<file path="src/rtl/mem_copy_engine.sv">
// Word-at-a-time memory copy engine: alternates READ/WRITE over a shared address port.
// Optional running checksum of copied words is enabled with MEM_COPY_CHECKSUM_EN.
module mem_copy_engine #(
    parameter int WIDTH    = 8,
    parameter int ADD_SIZE = 24,
    parameter int LEN_W    = 16
) (
    input  logic                  clk,
    input  logic                  rst,
    input  logic                  start,
    input  logic [ADD_SIZE-1:0]   src_addr,
    input  logic [ADD_SIZE-1:0]   dst_addr,
    input  logic [LEN_W-1:0]      len_words,
    output logic                  busy,
    output logic                  done,
    output logic                  mem_en,
    output logic [ADD_SIZE-1:0]   mem_addr,
    output logic [4*WIDTH-1:0]    mem_data,
    input  logic [4*WIDTH-1:0]    mem_q,
    output logic [31:0]           checksum
);

    typedef enum logic [1:0] {IDLE, READ, WRITE, DONE} state_t;

    state_t                state_q;
    logic [ADD_SIZE-1:0]   src_q, dst_q;
    logic [ADD_SIZE-1:0]   src_d, dst_d;
    logic [LEN_W-1:0]      cnt_q;
    logic [4*WIDTH-1:0]    buf_q;
    logic                  done_q;
    logic                  mem_en_q;
    logic [ADD_SIZE-1:0]   mem_addr_q;

    // Pointer increments wrap modulo 2**ADD_SIZE through the fixed width.
    assign src_d = src_q + ADD_SIZE'(4);
    assign dst_d = dst_q + ADD_SIZE'(4);

`ifdef MEM_COPY_CHECKSUM_EN
    logic [31:0] sum_q;
    assign checksum = sum_q;
`else
    assign checksum = '0;
`endif

    always_ff @(posedge clk) begin
        if (rst) begin
            state_q    <= IDLE;
            src_q      <= '0;
            dst_q      <= '0;
            cnt_q      <= '0;
            buf_q      <= '0;
            done_q     <= 1'b0;
            mem_en_q   <= 1'b0;
            mem_addr_q <= '0;
`ifdef MEM_COPY_CHECKSUM_EN
            sum_q      <= '0;
`endif
        end else begin
            case (state_q)
                IDLE: begin
                    done_q     <= 1'b0;
                    mem_en_q   <= 1'b0;
                    mem_addr_q <= '0;
                    if (start) begin
                        src_q <= src_addr;
                        dst_q <= dst_addr;
                        cnt_q <= len_words;
`ifdef MEM_COPY_CHECKSUM_EN
                        sum_q <= '0;
`endif
                        if (len_words == '0) begin
                            state_q <= DONE;
                            done_q  <= 1'b1;
                        end else begin
                            state_q    <= READ;
                            mem_addr_q <= src_addr;
                        end
                    end
                end
                READ: begin
                    buf_q      <= mem_q;
                    mem_en_q   <= 1'b1;
                    mem_addr_q <= dst_q;
                    state_q    <= WRITE;
                end
                WRITE: begin
                    src_q    <= src_d;
                    dst_q    <= dst_d;
                    cnt_q    <= cnt_q - LEN_W'(1);
                    mem_en_q <= 1'b0;
`ifdef MEM_COPY_CHECKSUM_EN
                    sum_q    <= sum_q + 32'(buf_q);
`endif
                    if (cnt_q == LEN_W'(1)) begin
                        state_q    <= DONE;
                        done_q     <= 1'b1;
                        mem_addr_q <= '0;
                    end else begin
                        state_q    <= READ;
                        mem_addr_q <= src_d;
                    end
                end
                DONE: begin
                    done_q  <= 1'b0;
                    state_q <= IDLE;
                end
                default: begin
                    state_q    <= IDLE;
                    done_q     <= 1'b0;
                    mem_en_q   <= 1'b0;
                    mem_addr_q <= '0;
                end
            endcase
        end
    end

    assign busy     = (state_q == READ) || (state_q == WRITE);
    assign done     = done_q;
    assign mem_en   = mem_en_q;
    assign mem_addr = mem_addr_q;
    assign mem_data = (state_q == WRITE) ? buf_q : '0;

endmodule

</file>
<file path="config.mk">
export PLATFORM = ihp-sg13g2
export DESIGN_NAME = mem_copy_engine
export DESIGN_NICKNAME = d
export VERILOG_FILES = /design/src/rtl/mem_copy_engine.sv
export SDC_FILE = /design/constraint.sdc
export NUM_CORES = 1
export LEC_CHECK = 0
export ABC_AREA = 1
export CAP_MARGIN = 5
export CORE_UTILIZATION = 63
export DETAILED_ROUTE_END_ITERATION = 7
export DONT_BUFFER_PORTS = 1
export PLACE_DENSITY_LB_ADDON = 0.05
export SLEW_MARGIN = 20
export SYNTH_ARGS = -nofsm -noshare
export SYNTH_HDL_FRONTEND = slang
export SYNTH_SLANG_ARGS = --single-unit
</file>
<file path="constraint.sdc">
create_clock -name clk -period 2.3 [get_ports clk]
set_input_delay 0.46 -clock clk [delete_from_list [all_inputs] [get_ports clk]]
set_output_delay 0.46 -clock clk [all_outputs]
set_load 0.05 [all_outputs]
</file>
<file path="ihp-sg13g2_excerpts/config.mk">
# Excerpt of ihp-sg13g2/config.mk
# A value set with ?= is a default, which the design's own settings replace.
export DONT_USE_CELLS += \
sg13g2_lgcp_1 \
sg13g2_sighold \
sg13g2_slgcp_1 \
sg13g2_dfrbp_2
export CORE_MARGIN ?= 17.5
export PLACE_DENSITY ?= 0.65
export MIN_ROUTING_LAYER    ?= Metal2
export MAX_ROUTING_LAYER    ?= Metal5
</file>
<file path="ihp-sg13g2_excerpts/tech.lef">
# Excerpt of ihp-sg13g2/lef/sg13g2_tech.lef
LAYER Metal1
  TYPE ROUTING ;
  DIRECTION HORIZONTAL ;
  PITCH 0.42 ;
  WIDTH 0.16 ;
END Metal1
LAYER Metal2
  TYPE ROUTING ;
  DIRECTION VERTICAL ;
  PITCH 0.48 ;
  WIDTH 0.20 ;
END Metal2
LAYER Metal3
  TYPE ROUTING ;
  DIRECTION HORIZONTAL ;
  PITCH 0.42 ;
  WIDTH 0.20 ;
END Metal3
LAYER Metal4
  TYPE ROUTING ;
  DIRECTION VERTICAL ;
  PITCH 0.48 ;
  WIDTH 0.20 ;
END Metal4
LAYER Metal5
  TYPE ROUTING ;
  DIRECTION HORIZONTAL ;
  PITCH 0.42 ;
  WIDTH 0.20 ;
END Metal5
# Excerpt of ihp-sg13g2/lef/sg13g2_stdcell.lef
SITE CoreSite
  CLASS CORE ;
  SIZE 0.48 BY 3.78 ;
END CoreSite
</file>
<file path="ihp-sg13g2_excerpts/setRC.tcl">
# Excerpt of ihp-sg13g2/setRC.tcl
# Resistance in kohm and capacitance in pF, per um of wire. Final timing uses extracted values instead.
set_layer_rc -layer Metal2 -resistance 2.53519E-03 -capacitance 1.69121E-04
set_layer_rc -layer Metal3 -resistance 1.54329E-03 -capacitance 1.82832E-04
set_layer_rc -layer Metal4 -resistance 6.31424E-04 -capacitance 1.66454E-04
set_layer_rc -layer Metal5 -resistance 6.84051E-04 -capacitance 8.57431E-05
set_wire_rc -signal -resistance 2.07259E-03 -capacitance 1.73072E-04
set_wire_rc -clock -resistance 2.48603E-03 -capacitance 1.44812E-04
</file>
<file path="ihp-sg13g2_excerpts/cells.lib">
/* Parts of the Liberty data used for synthesis and timing (excerpt, values as in the source). It
   holds, for a selection of cell families, the type with the most instances after synthesis of the
   first run. It also covers part of the worst setup path after layout of the first run. Some of
   that path's arcs have their delay table, with only the index points near the path's slews and
   loads. The other tables are samples, cut to their first index points. Other cells, attributes and
   tables are omitted. */
/* ihp-sg13g2/lib/sg13g2_stdcell_typ_1p20V_25C.lib */
library (sg13g2_stdcell_typ_1p20V_25C) {
  delay_model : table_lookup;
  capacitive_load_unit (1,pf);
  leakage_power_unit : "1pW";
  time_unit : "1ns";
  voltage_unit : "1V";
  input_threshold_pct_fall : 50;
  input_threshold_pct_rise : 50;
  nom_temperature : 25;
  nom_voltage : 1.2;
  output_threshold_pct_fall : 50;
  output_threshold_pct_rise : 50;
  slew_lower_threshold_pct_fall : 20;
  slew_lower_threshold_pct_rise : 20;
  slew_upper_threshold_pct_fall : 80;
  slew_upper_threshold_pct_rise : 80;
  operating_conditions (sg13g2_stdcell_typ_1p20V_25C) {
    process : 1;
    temperature : 25;
    voltage : 1.2;
  }
  lu_table_template (TIMING_DELAY_7x7ds1) {
    variable_1 : input_net_transition;
    variable_2 : total_output_net_capacitance;
  }
  power_lut_template (passive_POWER_7x1ds1) {
    variable_1 : input_transition_time;
  }
  cell (sg13g2_a21oi_1) {
    area : 9.072;
    cell_leakage_power : 114.477;
    pin (Y) {
      direction : "output";
      function : "!((A1*A2)+B1)";
      timing () {
        related_pin : "A1";
        timing_sense : negative_unate;
        timing_type : combinational;
        cell_fall (TIMING_DELAY_7x7ds1) {
          index_1 ("0.0186, 0.0966, 0.174, 0.3294");
          index_2 ("0.001, 0.0234");
          values ( \
            "0.0394872, 0.134277", \
            "0.0686326, 0.176287", \
            "0.0868663, 0.213236", \
            "0.112125, 0.271752" \
          );
        }
      }
    }
    pin (A1) {
      direction : "input";
      capacitance : 0.00301392;
      rise_capacitance : 0.00298592;
      fall_capacitance : 0.00304192;
    }
    pin (A2) {
      direction : "input";
      capacitance : 0.00304949;
      rise_capacitance : 0.00309582;
      fall_capacitance : 0.00300316;
    }
    pin (B1) {
      direction : "input";
      capacitance : 0.00287829;
      rise_capacitance : 0.0029488;
      fall_capacitance : 0.00280779;
    }
  }
  cell (sg13g2_buf_1) {
    area : 7.2576;
    pin (X) {
      direction : "output";
      function : "A";
      timing () {
        related_pin : "A";
        timing_sense : positive_unate;
        timing_type : combinational;
        cell_rise (TIMING_DELAY_7x7ds1) {
          index_1 ("0.174, 0.3294, 0.6408");
          index_2 ("0.001, 0.0234");
          values ( \
            "0.103788, 0.170779", \
            "0.132908, 0.202704", \
            "0.172056, 0.249008" \
          );
        }
      }
    }
    pin (A) {
      direction : "input";
      capacitance : 0.00226339;
      rise_capacitance : 0.00229273;
      fall_capacitance : 0.00223405;
    }
  }
  cell (sg13g2_dfrbpq_1) {
    area : 48.9888;
    cell_leakage_power : 510.516;
    pin (Q) {
      direction : "output";
      function : "IQ";
      timing () {
        related_pin : "CLK";
        timing_sense : non_unate;
        timing_type : rising_edge;
        cell_rise (TIMING_DELAY_7x7ds1) {
          index_1 ("0.0186, 0.0966, 0.174");
          index_2 ("0.001, 0.0234");
          values ( \
            "0.156312, 0.221556", \
            "0.193883, 0.259702", \
            "0.219552, 0.28525" \
          );
        }
      }
    }
    pin (CLK) {
      direction : "input";
      capacitance : 0.00276968;
      rise_capacitance : 0.00296935;
      fall_capacitance : 0.00253673;
      internal_power () {
        rise_power (passive_POWER_7x1ds1) {
          index_1 ("0.0186, 0.0966");
          values ( \
            "0.0110468, 0.0106605" \
          );
        }
      }
    }
    pin (D) {
      direction : "input";
      capacitance : 0.00141962;
      rise_capacitance : 0.00140953;
      fall_capacitance : 0.00142972;
    }
    pin (RESET_B) {
      direction : "input";
      capacitance : 0.00508666;
      rise_capacitance : 0.00509659;
      fall_capacitance : 0.00507838;
    }
    ff (IQ,IQN) {
      clear : "RESET_B'";
      clocked_on : "CLK";
      next_state : "D";
    }
  }
  cell (sg13g2_nand3_1) {
    area : 9.072;
    pin (Y) {
      direction : "output";
      function : "!(A*B*C)";
      timing () {
        related_pin : "C";
        timing_sense : negative_unate;
        timing_type : combinational;
        cell_fall (TIMING_DELAY_7x7ds1) {
          index_1 ("0.0966, 0.174");
          index_2 ("0.001, 0.0234");
          values ( \
            "0.0828929, 0.223763", \
            "0.099889, 0.250183" \
          );
        }
      }
    }
    pin (A) {
      direction : "input";
      capacitance : 0.00287977;
      rise_capacitance : 0.00291574;
      fall_capacitance : 0.0028438;
    }
    pin (B) {
      direction : "input";
      capacitance : 0.00300949;
      rise_capacitance : 0.00311491;
      fall_capacitance : 0.00290407;
    }
    pin (C) {
      direction : "input";
      capacitance : 0.00297917;
      rise_capacitance : 0.00310025;
      fall_capacitance : 0.00285809;
    }
  }
  cell (sg13g2_nor3_2) {
    area : 16.3296;
    pin (Y) {
      direction : "output";
      function : "!(A+B+C)";
      timing () {
        related_pin : "B";
        timing_sense : negative_unate;
        timing_type : combinational;
        cell_rise (TIMING_DELAY_7x7ds1) {
          index_1 ("0.0966, 0.174, 0.3294");
          index_2 ("0.001, 0.0468");
          values ( \
            "0.0892436, 0.298488", \
            "0.103805, 0.324675", \
            "0.121817, 0.374676" \
          );
        }
      }
    }
    pin (A) {
      direction : "input";
      capacitance : 0.00575969;
      rise_capacitance : 0.00569391;
      fall_capacitance : 0.00582547;
    }
    pin (B) {
      direction : "input";
      capacitance : 0.0057518;
      rise_capacitance : 0.00575015;
      fall_capacitance : 0.00575344;
    }
    pin (C) {
      direction : "input";
      capacitance : 0.00557185;
      rise_capacitance : 0.00574315;
      fall_capacitance : 0.00540054;
    }
  }
  cell (sg13g2_o21ai_1) {
    area : 9.072;
    cell_leakage_power : 126.64;
    pin (Y) {
      direction : "output";
      function : "!((A1+A2)*B1)";
      timing () {
        related_pin : "A2";
        timing_sense : negative_unate;
        timing_type : combinational;
        cell_rise (TIMING_DELAY_7x7ds1) {
          index_1 ("0.0186, 0.0966");
          index_2 ("0.001, 0.0234");
          values ( \
            "0.0584838, 0.216364", \
            "0.0878974, 0.251992" \
          );
        }
      }
    }
    pin (A1) {
      direction : "input";
      capacitance : 0.00337155;
      rise_capacitance : 0.00346418;
      fall_capacitance : 0.00327892;
    }
    pin (A2) {
      direction : "input";
      capacitance : 0.0033406;
      rise_capacitance : 0.00352754;
      fall_capacitance : 0.00315366;
    }
    pin (B1) {
      direction : "input";
      capacitance : 0.00320963;
      rise_capacitance : 0.00329962;
      fall_capacitance : 0.00311964;
    }
  }
}
</file>
-- Cells and area after synthesis of the first run, for the excerpt's cell types
- instances and area (library cell ; count ; area of all instances (um2)):
    o21ai_1 ; 132 ; 1197.5
    a21oi_1 ; 131 ; 1188.4
    dfrbpq_1 ; 124 ; 6074.6
    buf_1 ; 90 ; 653.2
    nand3_1 ; 20 ; 181.4
    nor3_2 ; 4 ; 65.3
    other types (22) ; 403 ; 3479.8
    total ; 904 ; 12840.3

-- Slew, load and delay along the final worst setup path of the first run
Extracted parasitics: loads include the wires, and delays are computed at the effective capacitance, not at the whole load.
- kind: register -> register
- clock arrival at the launching flip-flop: 0.3578 ns
- arc by arc (library cell ; pins ; transitions ; input wire delay (ns) ; slew at the input (ns) ; fanout ; output load (pF) ; cell delay (ns) ; output arrival (ns)):
    dfrbpq_1 ; CLK to Q ; rise to rise ; 0.0000 ; 0.0238 ; 3 ; 0.0178 ; 0.2075 ; 0.5653
    nand2_2 ; B to Y ; rise to fall ; 0.0003 ; 0.0799 ; 4 ; 0.0200 ; 0.0977 ; 0.6633
    nor3_2 ; C to Y ; fall to rise ; 0.0004 ; 0.0784 ; 4 ; 0.0173 ; 0.1394 ; 0.8031
    nand3_1 ; B to Y ; rise to fall ; 0.0003 ; 0.1439 ; 3 ; 0.0215 ; 0.2290 ; 1.0324
    nor3_2 ; B to Y ; fall to rise ; 0.0003 ; 0.2038 ; 3 ; 0.0194 ; 0.1982 ; 1.2309
    nand3_1 ; C to Y ; rise to fall ; 0.0004 ; 0.1658 ; 4 ; 0.0203 ; 0.2264 ; 1.4577
    nor3_2 ; B to Y ; fall to rise ; 0.0003 ; 0.1928 ; 4 ; 0.0192 ; 0.1949 ; 1.6529
    nand3_1 ; A to Y ; rise to fall ; 0.0003 ; 0.1632 ; 2 ; 0.0140 ; 0.1786 ; 1.8319
    nor3_2 ; A to Y ; fall to rise ; 0.0001 ; 0.1530 ; 5 ; 0.0266 ; 0.2238 ; 2.0558
    buf_1 ; A to X ; rise to rise ; 0.0006 ; 0.1985 ; 1 ; 0.0078 ; 0.1289 ; 2.1853
    xnor2_1 ; B to Y ; rise to fall ; 0.0001 ; 0.0461 ; 2 ; 0.0077 ; 0.0804 ; 2.2658
    o21ai_1 ; A2 to Y ; fall to rise ; 0.0001 ; 0.0645 ; 1 ; 0.0074 ; 0.1220 ; 2.3879
    a21oi_1 ; A1 to Y ; rise to fall ; 0.0001 ; 0.1125 ; 1 ; 0.0046 ; 0.0904 ; 2.4783
- data arrival time: 2.4784 ns
- required time: 2.5338 ns
- path slack: 0.0554 ns

==> results of run 1 <==
==> final cells by class <==
class                           count  share of cell area, %
Timing Repair Buffer              118                  8.321
Clock buffer                       49                  9.309
Clock inverter                      4                 0.1348
Inverter                          112                  3.773
Multi-Input combinational cell    574                  33.86
Sequential cell                   124                  37.60
Tie cell                          156                  7.007
==> final timing paths <==
path / depth (start not counted) / end / slack (ns)
worst max register to register: 12 / src_q[20] / 0.06
worst min-delay path: 1 / src_q[22] / 0.15
worst max-delay path: 12 / src_q[20] / 0.06
worst min register to register: 2 / src_q[0] / 0.30
==> flip-flops by register name, indices dropped and copies added (netlist names) <==
signal    count
mem_en        1
src_q        24
done          1
dst_q        24
state_q       2
buf_q        32
mem_addr     24
cnt_q        16
==> critical path, stage by stage, from the launching register on <==
cell and delay, ns:
dfrbpq_1 0.21, nand2_2 0.10, nor3_2 0.14, nand3_1 0.23
nor3_2 0.20, nand3_1 0.23, nor3_2 0.19, nand3_1 0.18
nor3_2 0.22, buf_1 0.13, xnor2_1 0.08, o21ai_1 0.12
a21oi_1 0.09
==> stage by stage <==
stage                     instance area, µm²  hold slack (ns)  utilization (%)  worst slack, ns  cells
after floorplan                        13960           0.2693                -           0.4506   1058
after global placement                 14560           0.2781            73.27           0.2839   1074
after detailed placement               14560           0.2954            73.27           0.1231   1074
after CTS                              16080           0.1414            80.94          0.04343   1127
after global routing                   16160           0.1456            81.31         -0.06011   1137
final                                  16160           0.1517            81.31          0.05540   1137
==> cell families after synthesis <==
kind of cell              Yosys count  synth area share [%]
AOI/OAI and AO/OA                 321                 24.77
and+or+nand+nor                   233                 15.57
xor gates and xnor gates           20                 2.261
buffers and inverters             204                 9.976
DFF                               124                 47.31
other                               2                0.1130
==> metal layers <==
metal / wire length (µm) / global-route usage (%)
Metal2: 16720 / 35.06
Metal3: 12850 / 19.17
Metal4: 1767 / 0.2004
Metal5: 27 / 0
==> where the power goes <==
part,switching (mW),internal (mW),total [mW]
logic,0.412,0.204,0.615
registers,0.157,3.17,3.33
clock network,0.815,2.06,2.88
total,1.38,5.44,6.82
==> layout by cell type (no fill, tap or decap), drive strengths merged <==
cell	synthesis	routed
a21o	16	16
nand2	80	80
and2	2	2
xnor2	16	16
tiehi	1	124
nand4	9	9
buf	92	167
dfrbpq	124	124
a21oi	133	133
or4	2	2
nor4	7	7
nor2	35	35
xor2	4	4
a22oi	5	5
inv	112	116
nor3	20	20
tielo	1	32
nand3b	3	3
nand3	20	20
nand2b	16	16
nor2b	37	37
a221oi	35	35
and3	2	2
o21ai	132	132
==> impl_metrics.ini, run 1 <==
[routing]
drt_pre_antenna_iters = 4
routed_wl_mm = 31.36
drtAntennaViolNets = 0
drtIter0Drc = 521
post-route-drc-count = 0
avgRoutedWirePerCell_um = 27.58
vias_per_cell = 6.203
vias = 7053

[clock_network]
postCtsHoldBufs = 0
cts_made_buffers = 49
clkSinkCount = 124
clk_pin_slew_ns = 0.02
cts_max_level = 5
cts_setup_buffers = 0
post_cts_resized = 0
cts.path.max_buffers = 3
clock_latency_ns = 0.36
cts-root-buf = buf_8
tritoncts = built

[finish]
fillCellCount = 799
multi_input_area_um2 = 5470
drive_above_1_share_pct = 7.916
antennaDiodeCount = 0
register_area_um2 = 6075
fin_nets = 1234
syn_to_final_growth_pct = 25.83

[global_routing]
antenna_found_initial = 0
grt_usage_pct = 13.17
grt_max_degree = 55
grt_pass1_wl_mm = 47.64
grt_overflow = 0
grt_pass1_vias = 6834

[placement]
io_buffers = 0
gp_congestion = 0.5136
dpl.hpwl_mm = 24.03

[sta]
drv_fanout = 1
clock_skew_ns = 0.007536
hold_viol_final = 0
tightest_slew_ns = 0.4016
setup_tns_ns = 0
finalSetupViolations = 0
period_share_pct = 97.59
slew_viol_final = 0
finalCriticalPeriod_ns = 2.245
fmax_mhz = 445.5
max_slew_margin_pct = 83.98

[pwr]
ir_drop_mv = 15.14
p_per_area_nw_per_um2 = 422.1
p_leak_nw = 351.6
total_power_mw = 6.820

[worst_setup_path]
r2r_start = src_q[3]
startpoint = src_q[3]
start_kind = register
worst_ep_required_time_ns = 2.53
cp_max_fo = 5
arrival_ns = 2.48
path_class = reg -> reg
end_kind = register

[yosys]
syn_area_um2 = 12840
synth_cell_type_count = 28
synthFlopType = dfrbpq_1
synthTopCellsByArea = dfrbpq_1, o21ai_1, a21oi_1, buf_1, inv_1
yosysTopAreaCellShare_pct = 47.31
syn_inst = 904
ys_warn_count = 1
syn_area_per_cell_um2 = 14.20
synth_top_area_cell = dfrbpq_1
netlist_top_cells_count = o21ai_1, a21oi_1, dfrbpq_1
ys_seq_elements = 124
ys_seq_area_share_pct = 47.31
yosysMostFrequentCell = o21ai_1

[die]
rows = 37
die_height_um = 177.8
start_util_pct = 64.62
io_pins = 190
nWellTaps = 0
dieArea_um2 = 31600
fp.dieW_um = 177.8
core_um2 = 19870

[hold_path]
hold_path_class = in -> reg
hp-start = rst

[run]
maxCapViolations = 0

[run_status]
outcome = finished, violations left
violations = max-fanout violations
Note: power is estimated with default switching activity, not from simulation.
==> run 2: changes to the inputs <==
--- a/config.mk
+++ b/config.mk
@@ -10,7 +10,7 @@
 export CORE_UTILIZATION = 63
 export DETAILED_ROUTE_END_ITERATION = 7
 export DONT_BUFFER_PORTS = 1
-export PLACE_DENSITY_LB_ADDON = 0.05
+export PLACE_DENSITY = 0.79
 export SLEW_MARGIN = 20
 export SYNTH_ARGS = -nofsm -noshare
 export SYNTH_HDL_FRONTEND = slang
==> impl_metrics.ini, run 2 (synthesized netlist as in run 1, its figures left out) <==
[worst_setup_path]
worst_ep_required_time_ns = 2.54
r2r_start = src_q[2]
cp_max_fo = 5
arrival_ns = 2.37
rr_worst_depth = 13
r2r_slack_ns = 0.18
path_class = reg -> reg
end_kind = register
start_kind = register
rr_endpoint = src_q[20]

[placement]
gp_congestion = 0.5259
placed_area_um2 = 14520
dpl.hpwl_mm = 23.87
dp_slack_ns = 0.1038
io_buffers = 0

[sta]
hold_slack_ns = 0.1513
slew_viol_final = 0
hold_viol_final = 0
setup_tns_ns = 0
tightest_slew_ns = 0.3139
period_share_pct = 92.37
rsz0062_at_grt = no
finalSetupViolations = 0
setup_slack_ns = 0.1754
drv_fanout = 1
finalCriticalPeriod_ns = 2.125
max_slew_margin_pct = 87.48
fmax_mhz = 470.7
clock_skew_ns = 0.009377

[hold_path]
hp-start = rst
hold_path_end = cnt_q[5]
hold_path_class = in -> reg
hold_path_depth = 1

[pwr]
p_clk_share_pct = 42.3
intPower_mw = 5.439
p_leak_nw = 349.0
p_per_area_nw_per_um2 = 425.4
seq_power_share_pct = 48.7
switching_share_pct = 20.49
power_frac_comb_pct = 9.0
p_sw_mw = 1.402
ir_drop_mv = 9.577

[die]
start_util_pct = 64.62
fp.dieW_um = 177.8
io_pins = 190
die_height_um = 177.8
dieArea_um2 = 31600
nWellTaps = 0
rows = 37
core_um2 = 19870

[global_routing]
grt_usage_pct = 13.14
grt_pass1_vias = 6791
grt_pass1_wl_mm = 47.36
antenna_found_initial = 0
grt_max_degree = 55
grt_overflow = 0

[run]
maxCapViolations = 0

[finish]
final_common_cell = o21ai_1
largest_register_ff_count = 32
regMostFlops = buf_q
final_cell_mix = o21ai_1, a21oi_1, dfrbpq_1, tiehi, inv_1
final_core_util_pct = 80.94
antennaDiodeCount = 0
syn_to_final_growth_pct = 25.27
final_area_um2 = 16080
drive_above_1_share_pct = 8.443
fin_nets = 1234

[clock_network]
cts.path.max_buffers = 3
cts_max_level = 5
postCtsHoldBufs = 0
clk_pin_slew_ns = 0.03
clock_latency_ns = 0.37
cts_made_buffers = 49
clkSinkCount = 124
cts-root-buf = buf_8
tritoncts = built

[routing]
routed_wl_mm = 31.04
drtAntennaViolNets = 0
drt_pre_antenna_iters = 5
vias = 6926
drtIter0Drc = 479
vias_per_cell = 6.091
avgRoutedWirePerCell_um = 27.30
post-route-drc-count = 0

[run_status]
outcome = finished, violations left
violations = max-fanout violations
-- run 2: what timing repair did --
action | CTS | global route
setup buffers | 0 | 4
endpoints found under the setup margin | 0 | 16
gates resized for setup | 0 | 1
-- run 2: worst max path at each step --
| stage | endpoint | slack [ns] | cells after the start | start |
|---|---|---|---|---|
| 3_3_place_gp | mem_addr[22] | 0.30 | 11 | src_q[2] |
| 2_1_floorplan | mem_data[10] | 0.45 | 8 | state_q[1] |
| 5_1_grt | src_q[22] | 0.002 | 13 | src_q[2] |
| 6_report | src_q[20] | 0.18 | 13 | src_q[2] |
| 4_1_cts | src_q[21] | 0.09 | 12 | src_q[2] |
| 3_5_place_dp | src_q[21] | 0.10 | 12 | src_q[2] |
-- run 2: stage by stage --
step | cells | total power, mW
finish | 1137 | 6.842
global route | 1137 | 7.044
CTS | 1133 | 6.830
detailed placement | 1080 | 3.938
global placement | 1080 | 3.907
floorplan | 1058 | 3.780
-- run 2: critical path, stage by stage (launching register included) --
cell and delay, ns:
dfrbpq_1 0.22, nand2_2 0.10, nor3_2 0.16, nand3_1 0.18
nor3_2 0.17, nand3_1 0.12, buf_4 0.10, nor3_2 0.17
nand3_1 0.19, nor3_2 0.21, buf_1 0.12, xnor2_1 0.09
o21ai_1 0.12, a21oi_1 0.07
-- run 2: routing by layer --
metal	track usage (%)	up-vias	wire length, µm
Metal5	0	-	11
Metal4	0.2863	2	1588
Metal3	19.38	304	13150
Metal2	34.59	3174	16290
Metal1	-	3446	-
-- run 2: final cells by class --
type / count / area, µm²
clock inverters: 4 / 21.77
tie cells: 156 / 1132
multi-input cells: 574 / 5478
fillers: 815 / 3787
flip-flops and latches: 124 / 6075
clock buffers: 49 / 1504
repair buffers: 118 / 1265
inverters: 112 / 609.6
-- run 2: power groups by stage --
stage               Sequential [mW]  Combinational [mW]  Clock [mW]
floorplan                      3.30               0.476           0
global placement               3.34               0.568           0
detailed placement             3.35               0.590           0
CTS                            3.33               0.596        2.91
global route                   3.35               0.680        3.02
finish                         3.33               0.615        2.90
==> run 3: changes to the inputs <==
--- a/config.mk
+++ b/config.mk
@@ -7,10 +7,11 @@
 export LEC_CHECK = 0
 export ABC_AREA = 1
 export CAP_MARGIN = 5
-export CORE_UTILIZATION = 63
+export CORE_UTILIZATION = 64
+export CTS_BUF_LIST = sg13g2_buf_4
 export DETAILED_ROUTE_END_ITERATION = 7
 export DONT_BUFFER_PORTS = 1
-export PLACE_DENSITY = 0.79
+export PLACE_DENSITY = 0.8
 export SLEW_MARGIN = 20
 export SYNTH_ARGS = -nofsm -noshare
 export SYNTH_HDL_FRONTEND = slang
==> impl_metrics.ini, run 3 (synthesized netlist as in run 1, its figures left out) <==
[clock_network]
cts_setup_buffers = 0
cts-root-buf = buf_4
cts_max_level = 5
post_cts_resized = 0
clk_pin_slew_ns = 0.04
cts.path.max_buffers = 3
clock_latency_ns = 0.38
postCtsHoldBufs = 0
clkSinkCount = 124
cts_made_buffers = 49
tritoncts = built

[routing]
routed_wl_mm = 28.90
post-route-drc-count = 0
drtIter0Drc = 363
metal3_length_mm = 12.85
vias = 6699
avgRoutedWirePerCell_um = 25.46
drtAntennaViolNets = 0
vias_per_cell = 5.902
drt_pre_antenna_iters = 4
dr_wl_metal4_mm = 1.102
wl_metal2_mm = 14.92

[finish]
regMostFlops = buf_q
final_area_um2 = 15390
final_common_cell = o21ai_1
antennaDiodeCount = 0
largest_register_ff_count = 32
final_cell_mix = o21ai_1, a21oi_1, dfrbpq_1, tiehi, inv_1
syn_to_final_growth_pct = 19.84
fin_nets = 1232
final_cells = 1135
drive_above_1_share_pct = 8.018

[worst_setup_path]
path_buf_inv = 0
cp_max_fo = 5
worst_ep_required_time_ns = 2.56
end_kind = register
rr_worst_depth = 11
path_class = reg -> reg
slowest_delay_ns = 0.22
arrival_ns = 2.37
slowest_stage = nand3_1
cp_cell_sequence = nand2_2 -> nor3_2 -> nand3_1 -> nor3_2 -> nand3_1 -> nor3_2 -> nand3_1 -> nor3_2 -> nand4_1 -> a21o_1 -> a21oi_2
crit_path_frequent_cell = nor3_2
start_kind = register
path_depth = 11
crit_family = simple AND/OR/NAND/NOR gates

[die]
rows = 37
nWellTaps = 0
die_height_um = 176.6
start_util_pct = 65.06
fp.dieW_um = 176.6
core_um2 = 19740
dieArea_um2 = 31200
io_pins = 190

[sta]
tightest_slew_ns = 0.3932
clock_skew_ns = 0.01325
fmax_mhz = 472.6
rsz0062_at_grt = no
setup_tns_ns = 0
max_slew_margin_pct = 84.32
setup_slack_ns = 0.1842
period_share_pct = 91.99
slew_viol_final = 0
drv_fanout = 1
finalSetupViolations = 0
finalCriticalPeriod_ns = 2.116
hold_viol_final = 0

[global_routing]
antenna_found_initial = 0
grt_overflow = 0
grt_max_degree = 55
grt_pass1_vias = 6584
grt_usage_pct = 12.23
grt_pass1_wl_mm = 43.78

[pwr]
p_clk_share_pct = 26.0
intPower_mw = 4.150
p_per_area_nw_per_um2 = 344.6
ir_drop_mv = 4.762
seq_power_share_pct = 62.5
power_frac_comb_pct = 11.5
switching_share_pct = 21.72
p_sw_mw = 1.152
p_leak_nw = 353.5

[placement]
gp_congestion = 0.5213
dp.cells = 1082
dp_slack_ns = 0.2845
dpl.hpwl_mm = 22.63
placed_area_um2 = 14650
io_buffers = 0

[hold_path]
hold_path_depth = 1
hold_path_class = in -> reg

[run]
maxCapViolations = 0

[run_status]
violations = max-fanout violations
outcome = finished, violations left
-- run 3: routing by layer --
metal,vias to the layer above,global-route usage [%],share of wire (%)
Metal5,-,0,0.093
Metal4,4,0.1163,3.8
Metal3,205,19.39,44
Metal2,3060,30.63,52
Metal1,3430,-,-
-- run 3: power by group through the flow --
stage	combinational (mW)	clock (mW)	sequential, mW
floorplan	0.476	0	3.30
CTS	0.593	1.38	3.31
global route	0.673	1.49	3.33
global placement	0.577	0	3.34
finish	0.609	1.38	3.31
detailed placement	0.589	0	3.34
-- run 3: worst paths after layout --
check	from	to	slack, ns
setup / recovery	src_q[3]	mem_addr[22]	0.18
hold / removal	rst	dst_q[18]	0.14
setup reg to reg	src_q[3]	mem_addr[22]	0.18
hold reg to reg	src_q[1]	src_q[1]	0.30
-- run 3: layout make-up --
cell class / instances / area (µm²)
clock inverter: 4 / 21.77
multi-input combinational: 574 / 5470
sequential: 124 / 6075
fill: 902 / 4349
inverter: 112 / 609.6
timing repair buffer: 116 / 1368
tie: 156 / 1132
clock buffer: 49 / 711.2
-- run 3: worst reg2reg max path, stage by stage, from the launching register on --
cell and delay, ns:
dfrbpq_1 0.21, nand2_2 0.09, nor3_2 0.14, nand3_1 0.22, nor3_2 0.12, nand3_1 0.22
nor3_2 0.22, nand3_1 0.18, nor3_2 0.21, nand4_1 0.17, a21o_1 0.16, a21oi_2 0.05
-- run 3: through the flow --
stage	hold WS (ns)	power, mW	utilization, %
after floorplan	0.2693	3.780	-
after CTS	0.1386	5.287	77.96
final	0.1377	5.302	77.96
after global placement	0.2792	3.915	74.25
after detailed placement	0.2862	3.931	74.25
after global routing	0.1148	5.488	77.96
